===== config.mk =====
export PLATFORM = asap7
export DESIGN_NAME = weight_sram_loader
export DESIGN_NICKNAME = d
export VERILOG_FILES = /design/src/rtl/weight_sram_loader.sv
export SDC_FILE = /design/constraint.sdc
export NUM_CORES = 1
export LEC_CHECK = 0
export ABC_AREA = 1
export ABC_CLOCK_PERIOD_IN_PS = 270
export BUFFER_PORTS_ARGS = -buffer_cell BUFx2_ASAP7_75t_R
export CORE_MARGIN = 2.5
export CORE_UTILIZATION = 54
export CORNER = BC
export CTS_BUF_LIST = BUFx16f_ASAP7_75t_R
export DETAILED_ROUTE_END_ITERATION = 10
export GPL_ROUTABILITY_DRIVEN = 0
export PLACE_DENSITY_LB_ADDON = 0.2
export SETUP_SLACK_MARGIN = 2.0
export SLEW_MARGIN = 15
export SYNTH_ARGS = -nofsm -noshare
export SYNTH_HDL_FRONTEND = slang
export SYNTH_SLANG_ARGS = --single-unit

===== constraint.sdc =====
# times in ps, capacitances in fF
create_clock -name clk -period 270 [get_ports clk]
set_input_delay 54 -clock clk [delete_from_list [all_inputs] [get_ports clk]]
set_output_delay 54 -clock clk [all_outputs]
set_load 0.5 [all_outputs]

===== src/rtl/weight_sram_loader.sv =====
// Weight SRAM write-side loader: packs a valid/ready byte stream into SRAM lines
// addressed {layer, line}, one pass per start, pulsing done with the final write.
module weight_sram_loader #(
  parameter int FV_SIZE              = 8,
  parameter int MULT_PER_PE          = 2,
  parameter int MAX_FV_NUM           = 16,
  parameter int MAX_NUM_WEIGHT_LAYER = 4,
  parameter int SRAM_BW              = 64,
  parameter int LAYER_W              = $clog2(MAX_NUM_WEIGHT_LAYER),
  parameter int LINE_W               = $clog2(MAX_FV_NUM / MULT_PER_PE),
  parameter int FVN_W                = $clog2(MAX_FV_NUM) + 1,
  parameter int ADDR_W               = LAYER_W + LINE_W
) (
  input  logic               clk,
  input  logic               reset,
  input  logic               start,
  input  logic [LAYER_W-1:0] Num_Weight_layer,
  input  logic [FVN_W-1:0]   Num_FV,
  input  logic               in_valid,
  input  logic [FV_SIZE-1:0] in_data,
  output logic               in_ready,
  output logic               CEN,
  output logic               WEN,
  output logic [ADDR_W-1:0]  A,
  output logic [SRAM_BW-1:0] D,
  output logic               busy,
  output logic               done
);

  // state | meaning
  // IDLE  | waiting for a start with a legal Num_FV
  // LOAD  | accepting bytes, issuing one write per completed line
  // DONE  | final write presented with the done pulse
  localparam logic [1:0] S_IDLE = 2'd0;
  localparam logic [1:0] S_LOAD = 2'd1;
  localparam logic [1:0] S_DONE = 2'd2;

  localparam int LANE_W = (MULT_PER_PE > 1) ? $clog2(MULT_PER_PE) : 1;
  localparam int PACK_W = FV_SIZE * MULT_PER_PE;

  logic [1:0]         state_q, state_d;
  logic [LAYER_W-1:0] cfg_layer_q, cfg_layer_d;
  logic [FVN_W-1:0]   cfg_fv_q, cfg_fv_d;
  logic [LAYER_W-1:0] layer_q, layer_d;
  logic [LINE_W-1:0]  line_q, line_d;
  logic [LANE_W-1:0]  lane_q, lane_d;
  logic [FVN_W-1:0]   fv_cnt_q, fv_cnt_d;
  logic [PACK_W-1:0]  pack_q, pack_d;
  logic               cen_q, cen_d;
  logic               wen_q, wen_d;
  logic [ADDR_W-1:0]  a_q, a_d;
  logic [SRAM_BW-1:0] d_q, d_d;

  logic [PACK_W-1:0]  pack_w;
  logic [FVN_W-1:0]   fv_next;
  logic               line_done;
  logic               layer_done;
  logic               cfg_ok;

  assign cfg_ok     = (Num_FV != '0) && (Num_FV <= FVN_W'(MAX_FV_NUM));
  assign fv_next    = fv_cnt_q + FVN_W'(1);
  assign layer_done = (fv_next == cfg_fv_q);
  assign line_done  = (lane_q == LANE_W'(MULT_PER_PE - 1)) || layer_done;

  always_comb begin
    pack_w = pack_q;
    for (int l = 0; l < MULT_PER_PE; l++) begin
      if (lane_q == LANE_W'(l)) pack_w[l*FV_SIZE +: FV_SIZE] = in_data;
    end
  end

  always_comb begin
    state_d     = state_q;
    cfg_layer_d = cfg_layer_q;
    cfg_fv_d    = cfg_fv_q;
    layer_d     = layer_q;
    line_d      = line_q;
    lane_d      = lane_q;
    fv_cnt_d    = fv_cnt_q;
    pack_d      = pack_q;
    cen_d       = 1'b1;
    wen_d       = 1'b1;
    a_d         = '0;
    d_d         = '0;
    case (state_q)
      S_IDLE: begin
        if (start && cfg_ok) begin
          state_d     = S_LOAD;
          cfg_layer_d = Num_Weight_layer;
          cfg_fv_d    = Num_FV;
          layer_d     = '0;
          line_d      = '0;
          lane_d      = '0;
          fv_cnt_d    = '0;
          pack_d      = '0;
        end
      end
      S_LOAD: begin
        if (in_valid) begin
          pack_d   = pack_w;
          fv_cnt_d = fv_next;
          lane_d   = lane_q + LANE_W'(1);
          // Cleared lanes above the last byte give the zero padding for free.
          if (line_done) begin
            cen_d              = 1'b0;
            wen_d              = 1'b0;
            a_d                = {layer_q, line_q};
            d_d[PACK_W-1:0]    = pack_w;
            pack_d             = '0;
            lane_d             = '0;
            line_d             = line_q + LINE_W'(1);
          end
          if (layer_done) begin
            fv_cnt_d = '0;
            line_d   = '0;
            layer_d  = layer_q + LAYER_W'(1);
            if (layer_q == cfg_layer_q) state_d = S_DONE;
          end
        end
      end
      S_DONE:  state_d = S_IDLE;
      default: state_d = S_IDLE;
    endcase
  end

  always_ff @(posedge clk) begin
    if (reset) begin
      state_q     <= S_IDLE;
      cfg_layer_q <= '0;
      cfg_fv_q    <= '0;
      layer_q     <= '0;
      line_q      <= '0;
      lane_q      <= '0;
      fv_cnt_q    <= '0;
      pack_q      <= '0;
      cen_q       <= 1'b1;
      wen_q       <= 1'b1;
      a_q         <= '0;
      d_q         <= '0;
    end else begin
      state_q     <= state_d;
      cfg_layer_q <= cfg_layer_d;
      cfg_fv_q    <= cfg_fv_d;
      layer_q     <= layer_d;
      line_q      <= line_d;
      lane_q      <= lane_d;
      fv_cnt_q    <= fv_cnt_d;
      pack_q      <= pack_d;
      cen_q       <= cen_d;
      wen_q       <= wen_d;
      a_q         <= a_d;
      d_q         <= d_d;
    end
  end

  assign in_ready = (state_q == S_LOAD);
  assign busy     = (state_q != S_IDLE);
  assign done     = (state_q == S_DONE);
  assign CEN      = cen_q;
  assign WEN      = wen_q;
  assign A        = a_q;
  assign D        = d_q;

endmodule


# After elaboration in Yosys (flattened, before gate mapping)
# Index checks and enable logic that the tools add are counted.
# Widths: inputs -> output; s select.
# op_classes
order_cmp,1
n_eq_ne,9
addsub,4
muxes,29
n_bitwise,3
reduce_logical,14
# ops
op,count
$mux 16,3
$pmux 16 s2,1
$mux 8,2
$mux 5,3
$mux 2,7
$mux 3,4
$reduce_and 4->1,3
$pmux 5 s2,1
$pmux 2 s2,2
$pmux 3 s2,1
$add 5x1->5 const B,1
$eq 5x5->1,1
$le 5x5->1 const B,1
$reduce_bool 5->1,1
$mux 1,4
$ne 2x1->1 const B,2
$ne 2x2->1 const B,2
$reduce_bool 2->1,2
$reduce_or 4->1,1
$add 3x1->3 const B,1
$ne 3x1->1 const B,1
$not 1->1,3
$reduce_and 3->1,1
$reduce_or 3->1,1
10 further kinds,11
# totals
wordCells,72
in_bits,19
reg_bits,106
out_inout_bits,74

# Depth between registers and ports, before layout
# Gate-level depths: netlist (run 1).
# depth
ltp_word,7
depth_mapped,12
depth_no_buf,10

# Worst setup path after synthesis (run 1)
# Ideal clock, no wire load.
# synth_path
kind,input -> register
start,in Num_FV[3]
end,reg pack_q[10]
slack_ps,43.8
setup_time_ps,15.1
path_stages,8
t_arrival_ps,211.1
cell_sequence,OR4x1 OAI21x1 NOR2x2 AOI21x1 INVx2 OAI21x1 BUFx6f AND3x4
# synth_between
elab_chain_cells,5
word_cells_on_any_way,6
classes_between,order compare (1); eq/ne (1); reduce/logical (4)
# synth_rtl
item,line_no,source
start: declaration,18,"input logic [FVN_W-1:0] Num_FV,"
$le 5x5->1 / $reduce_bool 5->1 (equally long branches),60,assign cfg_ok = (Num_FV != '0) && (Num_FV <= FVN_W'(MAX_FV_NUM));
$logic_and 1x1->1 *,60,
$logic_and 1x1->1 *,87,if (start && cfg_ok) begin
$ne 2x2->1 (no source line) *,n/a,
$reduce_and 3->1 (no source line) *,n/a,
end signal: assignment,148,pack_q <= pack_d;
end: declaration,48,"logic [PACK_W-1:0] pack_q, pack_d;"
# Every way passes the cells marked *; elsewhere a longest branch is shown, timed or not.
# A chain may end at the register's enable or synchronous reset.

# Final worst setup path (run 1)
# layout_path
start,reg fv_cnt_q[0]
end,reg pack_q[12]
# layout_between
elab_chain_cells,6
# layout_rtl
item,line_no,source
start: declaration,47,"logic [FVN_W-1:0] fv_cnt_q, fv_cnt_d;"
start signal: assignment,147,fv_cnt_q <= fv_cnt_d;
$add 5x1->5,61,assign fv_next = fv_cnt_q + FVN_W'(1);
$eq 5x5->1,62,assign layer_done = (fv_next == cfg_fv_q);
$logic_or 1x1->1,63,assign line_done = (lane_q == LANE_W'(MULT_PER_PE - 1)) || layer_done;
$mux 16,104,if (line_done) begin
$mux 16,99,if (in_valid) begin
$pmux 16 s2,85,case (state_q)
# Every way passes these cells. The select of a mux whose other input is x is not followed.

==> flow_metrics.tcl, run 1 <==
set metrics [dict create \
    ff2ff_path_depth 10 \
    hold_slack_ps 32.2 \
    yosysMostFrequentCell "DFFHQNx1" \
    coreArea_um2 82.3 \
    pwr-share-seq_pct 33.7 \
    grt_pass1_vias 2706 \
    cts_made_buffers 9 \
    cts.clk_slew.worst_paths_ps 8 \
    drv_cap 0 \
    hp-class "in2reg" \
    p_int_uw 829 \
    switching_share_pct 27.9 \
    cp-end-kind "register" \
    clock-root-buffer "BUFx16f" \
    tightest_slew_ps 70.4 \
    yosysWarnings 1 \
    critPathLaunchType "register" \
    pwr-share-comb_pct 20.0 \
    ys_types 29 \
    grt_setup_unrepaired "false" \
    fill_cells 431 \
    die_area_um2 205 \
    syn-instance-count 378 \
    hold_viol_final 0 \
    ys_ff_latch 58 \
    grtUsageTotal_pct 5.06 \
    fmax_mhz 4050 \
    drive_gt1_share_pct 32.7 \
    wire_per_inst_um 1.69 \
    area_growth_pct 14.7 \
    skew_ps 3.35 \
    synthXorXnorAreaFrac_pct 1.71 \
    fin_nets 445 \
    worstHoldPathCells 2 \
    synth_compound_area_share_pct 19.4 \
    ir_drop_uv 8400 \
    hpwlAfterDp_um 695 \
    startpoint "fv_cnt_q[0]" \
    routed_wl_um 841 \
    cts_sinks 58 \
    path_class "reg2reg" \
    synth_top_area_cell "DFFHQNx1" \
    ys_top_cells_by_area "DFFHQNx1 (36%), NOR2x1 (10%), BUFx2 (8.9%)" \
    finalCriticalPeriod_ps 247 \
    n_antenna_cell 0 \
    start_util_pct 56.8 \
    synth_comb_area_leader "simple AND/OR/NAND/NOR gates" \
    grt_max_degree 33 \
    crit_arrival_ps 271 \
    fin_crit_sh_pct 91.5 \
    r2r_slack_ps 23 \
    drtIter0Drc 42 \
    fp.dieH_um 14.3 \
    netlist_top_cells_count "DFFHQNx1 (58), BUFx2 (57), NOR2x1 (54)" \
    drtPass1Iterations 2 \
    syn_avg_cell_area_um2 0.124 \
    clk_latency_ps 36 \
    netlist.area_leader.share_pct 36.2 \
    cp.required_ps 294 \
    postCtsHoldBufs 0 \
    setup_viol 0 \
    power.switching_uw 321 \
    ant_nets 0 \
    rows 33 \
    seq_area_frac_synth_pct 36.2 \
    drc 0 \
    synthSimpleGateAreaFrac_pct 26.6 \
    r2r_start "fv_cnt_q[0]" \
    port_buffers 44 \
    path_max_fanout 11 \
    htreeDepth 3 \
    final.setup.tns_ps 0 \
    cts_tree "built" \
    clock_path_buffers 2 \
    p_leak_uw 0.0315 \
    register_area_um2 16.9 \
    grt_overflow 0 \
    synth_area_um2 46.8 \
    reg2reg_to "pack_q[12]" \
    pwr-share-clk_pct 46.3 \
    cts-resized-gates 0 \
    die_w_um 14.3 \
    multi_input_area_um2 22.3 \
    status "finished clean" \
    slew_violations 0 \
    synthAdderAreaFrac_pct 0 \
    synthFlopType "DFFHQNx1" \
    vias_per_cell 5.49 \
    num_io_pins 93 \
    cts_setup_buffers 0 \
    vias 2728 \
    hp-start "reset" \
    async_flop_share_pct 0 \
    p_per_area_nw_per_um2 21400 \
    grt_pass1_wl_um 1340 \
    relSlewSlack_pct 78.0 \
    whs_endpoint "layer_q[1]" \
]
[cells in the final DEF, fill, tap and decap left out, types with 9 or more instances in the layout]
cell type	instances
INVx1	53
OAI21x1	16
BUFx2	44
AND2x2	20
TIELOx1	48
NOR2x1	54
DFFHQNx1	58
AO21x1	9
AOI21x1	11
NAND2x1	17
BUFx3	10
BUFx16f	11
AOI211x1	13
OA21x2	23
[power groups by stage]
| stage | registers (µW) | clock network (µW) | logic [µW] |
|---|---|---|---|
| 6_report | 388 | 533 | 230 |
| 5_1_grt | 389 | 548 | 244 |
| 4_1_cts | 388 | 537 | 230 |
| 3_5_place_dp | 395 | 0 | 229 |
| 3_3_place_gp | 394 | 0 | 228 |
| 2_1_floorplan | 386 | 0 | 228 |
[critical path, cell delays in order, from the launching register on]
cell      delay (ps)
DFFHQNx1          61
NOR2x2            26
NAND2x2           22
NOR2x2            16
OAI21x1           12
NAND2x1            8
NAND2x1           13
OAI21x1           11
OAI21x1           11
BUFx3             23
AND3x4            24
[stage by stage]
stage                     worst slack (ps)  total power (µW)  utilization (%)  instance area [µm²]  instances
after floorplan                       43.8               614                -                 48.8        425
final                                 23.0              1150             65.2                 53.6        497
after CTS                             25.9              1150             65.2                 53.6        497
after detailed placement              22.8               624             60.6                 49.8        481
after global routing                  13.0              1180             65.2                 53.6        497
after global placement                26.6               622             60.6                 49.8        481
[worst max path at each step]
stage,end,slack (ps),cells after the start
after global routing,D[9],13,9
after detailed placement,D[9],23,10
after floorplan,pack_q[10],44,8
after CTS,D[12],26,10
after global placement,D[8],27,10
final,pack_q[12],23,10
[sequential cells by signal, indices dropped and copies added (netlist names)]
signal / count
A: 5
D: 16
WEN: 1
cfg_fv_q: 5
cfg_layer_q: 2
fv_cnt_q: 5
lane_q: 1
layer_q: 2
line_q: 3
pack_q: 16
state_q: 2
[cell families (layout without fill, tap and decap cells)]
family / count (synthesis) / in the layout
flip-flops: 58 / 58
AO/OA/AOI/OAI: 76 / 76
buffers and inverters: 120 / 126
XOR/XNOR: 5 / 5
other: 1 / 48
AND/OR/NAND/NOR: 118 / 118
[final cells by class]
class,count,area share (%)
sequential,58,31.5
tap,66,3.59
clock inverter,5,0.517
tie,48,3.92
timing repair buffer,54,7.61
multi-input combinational,199,41.5
clock buffer,11,6.58
inverter,56,4.70
[routing by layer]
| layer | up-vias | wire, µm | global-route usage, % |
|---|---|---|---|
| M1 | 1179 | - | - |
| M2 | 1370 | 344 | 10.4 |
| M3 | 129 | 335 | 8.45 |
| M4 | 50 | 95 | 3.28 |
| M5 | 0 | 65 | 3.01 |
| M6 | 0 | 0 | 0 |
| M7 | - | 0 | 0 |
No activity file was read; power rests on OpenSTA's default activity.
==> inputs of run 2 (changes only) <==
--- a/config.mk
+++ b/config.mk
@@ -14,6 +14,7 @@
 export CTS_BUF_LIST = BUFx16f_ASAP7_75t_R
 export DETAILED_ROUTE_END_ITERATION = 10
 export GPL_ROUTABILITY_DRIVEN = 0
+export GPL_TIMING_DRIVEN = 0
 export PLACE_DENSITY_LB_ADDON = 0.2
 export SETUP_SLACK_MARGIN = 2.0
 export SLEW_MARGIN = 15
==> flow_metrics.tcl, run 2 (synthesized netlist as in run 1, its figures left out) <==
set metrics [dict create \
    reg2reg_to "pack_q[4]" \
    multi_input_area_um2 22.3 \
    tightest_slew_ps 63.5 \
    setup_viol 0 \
    skew_ps 4.53 \
    cp-end-kind "register" \
    pwr-share-comb_pct 21.9 \
    hpwlAfterDp_um 738 \
    die_area_um2 205 \
    drv_cap 0 \
    critPathSlowestCell "DFFHQNx1" \
    pwr-share-seq_pct 32.1 \
    hold_slack_ps 30.9 \
    crit_arrival_ps 258 \
    fp.dieH_um 14.3 \
    cts.clk_slew.worst_paths_ps 8 \
    final_cell_mix "BUFx2 (100), DFFHQNx1 (58), NOR2x1 (54)" \
    fill_cells 416 \
    clk_latency_ps 37 \
    worstHoldPathCells 2 \
    drtPass1Iterations 2 \
    die_w_um 14.3 \
    vias_per_cell 5.42 \
    cts_setup_buffers 0 \
    postCtsHoldBufs 0 \
    clock-root-buffer "BUFx16f" \
    final.setup.tns_ps 0 \
    slowest_delay_ps 50 \
    hp-start "reset" \
    start_util_pct 56.8 \
    path_class "reg2reg" \
    path_buf_inv 2 \
    routed_wl_um 912 \
    grt_pass1_wl_um 1420 \
    cp.required_ps 292 \
    switching_share_pct 28.5 \
    critPathTopFamily "compound AO/OA/AOI/OAI gates" \
    ant_nets 0 \
    r2r_slack_ps 34 \
    hold_viol_final 0 \
    cts_made_buffers 9 \
    grt_pass1_vias 2882 \
    n_antenna_cell 0 \
    htreeDepth 3 \
    clock_path_buffers 2 \
    slew_violations 0 \
    r2r_start "fv_cnt_q[3]" \
    final_common_cell "BUFx2" \
    grt_setup_unrepaired "false" \
    ff2ff_path_depth 9 \
    path_common_cell "OAI21x1" \
    cts_tree "built" \
    grt_max_degree 12 \
    drc 0 \
    grtUsageTotal_pct 5.37 \
    finalCriticalPeriod_ps 236 \
    wire_per_inst_um 1.66 \
    p_per_area_nw_per_um2 20500 \
    cts-resized-gates 0 \
    status "finished clean" \
    area_growth_pct 23.5 \
    p_leak_uw 0.0358 \
    fin_crit_sh_pct 87.3 \
    fin_nets 498 \
    coreArea_um2 82.3 \
    p_int_uw 848 \
    relSlewSlack_pct 80.1 \
    critPathLaunchType "register" \
    num_io_pins 93 \
    grt_overflow 0 \
    rows 33 \
    pwr-share-clk_pct 46.0 \
    hp-class "in2reg" \
    cp_cell_sequence "INVx1 -> NAND3x2 -> NOR2x2 -> OAI21x1 -> NAND2x1 -> AOI21x1 -> OAI21x1 -> BUFx6f -> AOI211x1" \
    register_area_um2 16.9 \
    cts_sinks 58 \
    vias 2983 \
    path_max_fanout 10 \
    ir_drop_uv 7390 \
    fmax_mhz 4240 \
    port_buffers 43 \
    whs_endpoint "state_q[0]" \
    drive_gt1_share_pct 40.3 \
    drtIter0Drc 43 \
    power.switching_uw 338 \
]
[run 2: how the worst max path moves through the flow]
stage,from,end,slack [ps],cells after the start
after detailed placement,Num_FV[3],pack_q[11],15,9
after global placement,Num_FV[3],pack_q[15],14,9
after floorplan,Num_FV[3],pack_q[10],44,8
after global routing,fv_cnt_q[3],pack_q[4],25,9
final,fv_cnt_q[3],pack_q[4],34,9
after CTS,fv_cnt_q[3],pack_q[4],36,9
[run 2: per-stage QoR]
| stage | util (%) | cells | setup WS [ps] | instance area, µm² | total power (µW) |
|---|---|---|---|---|---|
| global placement | 65.5 | 534 | 14.1 | 53.9 | 642 |
| detailed placement | 65.5 | 534 | 14.7 | 53.9 | 645 |
| CTS | 70.2 | 550 | 36.3 | 57.8 | 1190 |
| finish | 70.2 | 550 | 34.2 | 57.8 | 1190 |
| global route | 70.2 | 550 | 25.2 | 57.8 | 1220 |
| floorplan | - | 425 | 43.8 | 48.8 | 614 |
[run 2: power groups by stage]
stage	Clock [µW]	Sequential (µW)	Combinational, µW
after floorplan	0	386	228
after global placement	0	387	254
after detailed placement	0	388	257
after CTS	550	381	259
after global routing	561	381	273
final	546	380	259
[run 2: layer usage]
layer	track usage, %	wire, µm	up-vias
M1	-	-	1285
M2	10.0	346	1496
M3	9.98	396	154
M4	3.87	106	48
M5	2.59	62	0
M6	0	0	0
M7	0	0	-
[run 2: final cells by class]
cell class / instances / area share, %
multi-input combinational: 199 / 38.6
clock buffer: 11 / 6.11
tap: 66 / 3.33
clock inverter: 5 / 0.631
buffer: 64 / 8.66
inverter: 56 / 4.37
tie: 48 / 3.63
sequential: 58 / 29.3
timing repair buffer: 43 / 5.43
==> inputs of run 3 (changes only) <==
--- a/config.mk
+++ b/config.mk
@@ -6,10 +6,10 @@
 export NUM_CORES = 1
 export LEC_CHECK = 0
 export ABC_AREA = 1
-export ABC_CLOCK_PERIOD_IN_PS = 270
+export ABC_CLOCK_PERIOD_IN_PS = 260
 export BUFFER_PORTS_ARGS = -buffer_cell BUFx2_ASAP7_75t_R
 export CORE_MARGIN = 2.5
-export CORE_UTILIZATION = 54
+export CORE_UTILIZATION = 50
 export CORNER = BC
 export CTS_BUF_LIST = BUFx16f_ASAP7_75t_R
 export DETAILED_ROUTE_END_ITERATION = 10
==> constraint.sdc (replaced) <==
# times in ps, capacitances in fF
create_clock -name clk -period 260 [get_ports clk]
set_input_delay 52 -clock clk [delete_from_list [all_inputs] [get_ports clk]]
set_output_delay 52 -clock clk [all_outputs]
set_load 0.5 [all_outputs]
==> flow_metrics.tcl, run 3 (synthesized netlist as in run 1, its figures left out) <==
set metrics [dict create \
    status "finished clean" \
    num_io_pins 93 \
    ant_nets 0 \
    critPathTopFamily "compound AO/OA/AOI/OAI gates" \
    path_max_fanout 10 \
    critPathSlowestCell "DFFHQNx1" \
    die_w_um 14.7 \
    coreArea_um2 90.8 \
    finalCriticalPeriod_ps 236 \
    start_util_pct 51.5 \
    critPathLaunchType "register" \
    n_antenna_cell 0 \
    p_leak_uw 0.0357 \
    grt_max_degree 11 \
    vias_per_cell 5.28 \
    clock_path_buffers 2 \
    path_class "reg2reg" \
    slew_violations 0 \
    path_buf_inv 2 \
    power.total_uw 1220 \
    clock-root-buffer "BUFx16f" \
    cp.required_ps 283 \
    cts.clk_slew.worst_paths_ps 8 \
    path_common_cell "OAI21x1" \
    cts_sinks 58 \
    pwr-share-seq_pct 32.5 \
    grt_pass1_wl_um 1360 \
    drv_cap 0 \
    hold_viol_final 0 \
    setup_viol 0 \
    fp.dieH_um 14.7 \
    fin_nets 498 \
    grt_pass1_vias 2793 \
    switching_share_pct 27.9 \
    cts_made_buffers 9 \
    power.switching_uw 339 \
    final.setup.tns_ps 0 \
    fmax_mhz 4230 \
    postCtsHoldBufs 0 \
    pre_cts_ws_ps 4.55 \
    grt_overflow 0 \
    drc 0 \
    hp-class "in2reg" \
    relSlewSlack_pct 80.0 \
    drtPass1Iterations 2 \
    drtIter0Drc 40 \
    fin_crit_sh_pct 90.9 \
    final_common_cell "BUFx2" \
    rows 35 \
    fin_ws_ps 23.6 \
    cp-end-kind "register" \
    area_growth_pct 23.6 \
    ir_drop_uv 7950 \
    slowest_delay_ps 50 \
    wire_per_inst_um 1.57 \
    crit_arrival_ps 259 \
    pwr-share-comb_pct 22.0 \
    pwr-share-clk_pct 45.5 \
    cts_tree "built" \
    clk_latency_ps 38 \
    routed_wl_um 871 \
    final_cell_mix "BUFx2 (100), DFFHQNx1 (58), NOR2x1 (54)" \
    skew_ps 4.44 \
    fill_cells 495 \
    grt_setup_unrepaired "false" \
    tightest_slew_ps 64.1 \
    htreeDepth 3 \
    cts_setup_buffers 0 \
    cts-resized-gates 0 \
    port_buffers 43 \
    grtUsageTotal_pct 4.97 \
    hpwlAfterDp_um 728 \
    drive_gt1_share_pct 40.1 \
    vias 2923 \
    p_per_area_nw_per_um2 21000 \
    p_int_uw 877 \
    cp_cell_sequence "INVx1 -> NAND3x2 -> NOR2x2 -> OAI21x1 -> NAND2x1 -> AOI21x1 -> OAI21x1 -> BUFx6f -> AOI211x1" \
    die_area_um2 215 \
]
[run 3: changes by cell type in the layout (fill, tap and decap cells not counted)]
cell / change
INVx3: -2
INVx1: +1
INVx5: -1
INVx2: +2
[run 3: path summary, 6_finish.rpt]
check	start	endpoint	slack (ps)	cells past startpoint
max	fv_cnt_q[3]	pack_q[4]	24	9
min	reset	state_q[0]	29	2
max reg2reg	fv_cnt_q[3]	pack_q[4]	24	9
min reg2reg	pack_q[1]	pack_q[1]	42	1
[run 3: per-layer routing]
layer | vias to the layer above | GRT usage [%] | wire, µm
M5 | 2 | 2.54 | 64
M4 | 56 | 3.14 | 100
M7 | - | 0 | 0
M3 | 134 | 9.41 | 387
M1 | 1285 | - | -
M6 | 0 | 0 | 0
M2 | 1446 | 9.39 | 317
[run 3: power groups by stage]
stage / logic [µW] / registers [µW] / clock network [µW]
after floorplan: 237 / 401 / 0
after global placement: 265 / 402 / 0
after detailed placement: 267 / 403 / 0
after CTS: 268 / 396 / 558
after global routing: 283 / 396 / 570
final: 267 / 395 / 553
[run 3: area by class of cell]
type,count,area (µm²),area share [%]
inverters,56,2.52,4.36
clock inverters,5,0.277,0.479
tie cells,48,2.10,3.63
multi-input cells,199,22.3,38.5
well taps,70,2.04,3.53
clock buffers,11,3.53,6.10
flip-flops and latches,58,16.9,29.3
plain buffers,64,5.00,8.65
repair buffers,43,3.13,5.42
[run 3: stage by stage]
| step | hold slack (ps) | utilization, % | instances | instance area [µm²] |
|---|---|---|---|---|
| finish | 28.5 | 63.6 | 554 | 57.8 |
| global route | 27.6 | 63.6 | 554 | 57.8 |
| CTS | 28.5 | 63.6 | 554 | 57.8 |
| detailed placement | 41.7 | 59.4 | 538 | 54.0 |
| global placement | 41.5 | 59.4 | 538 | 54.0 |
| floorplan | 40.4 | - | 425 | 48.8 |
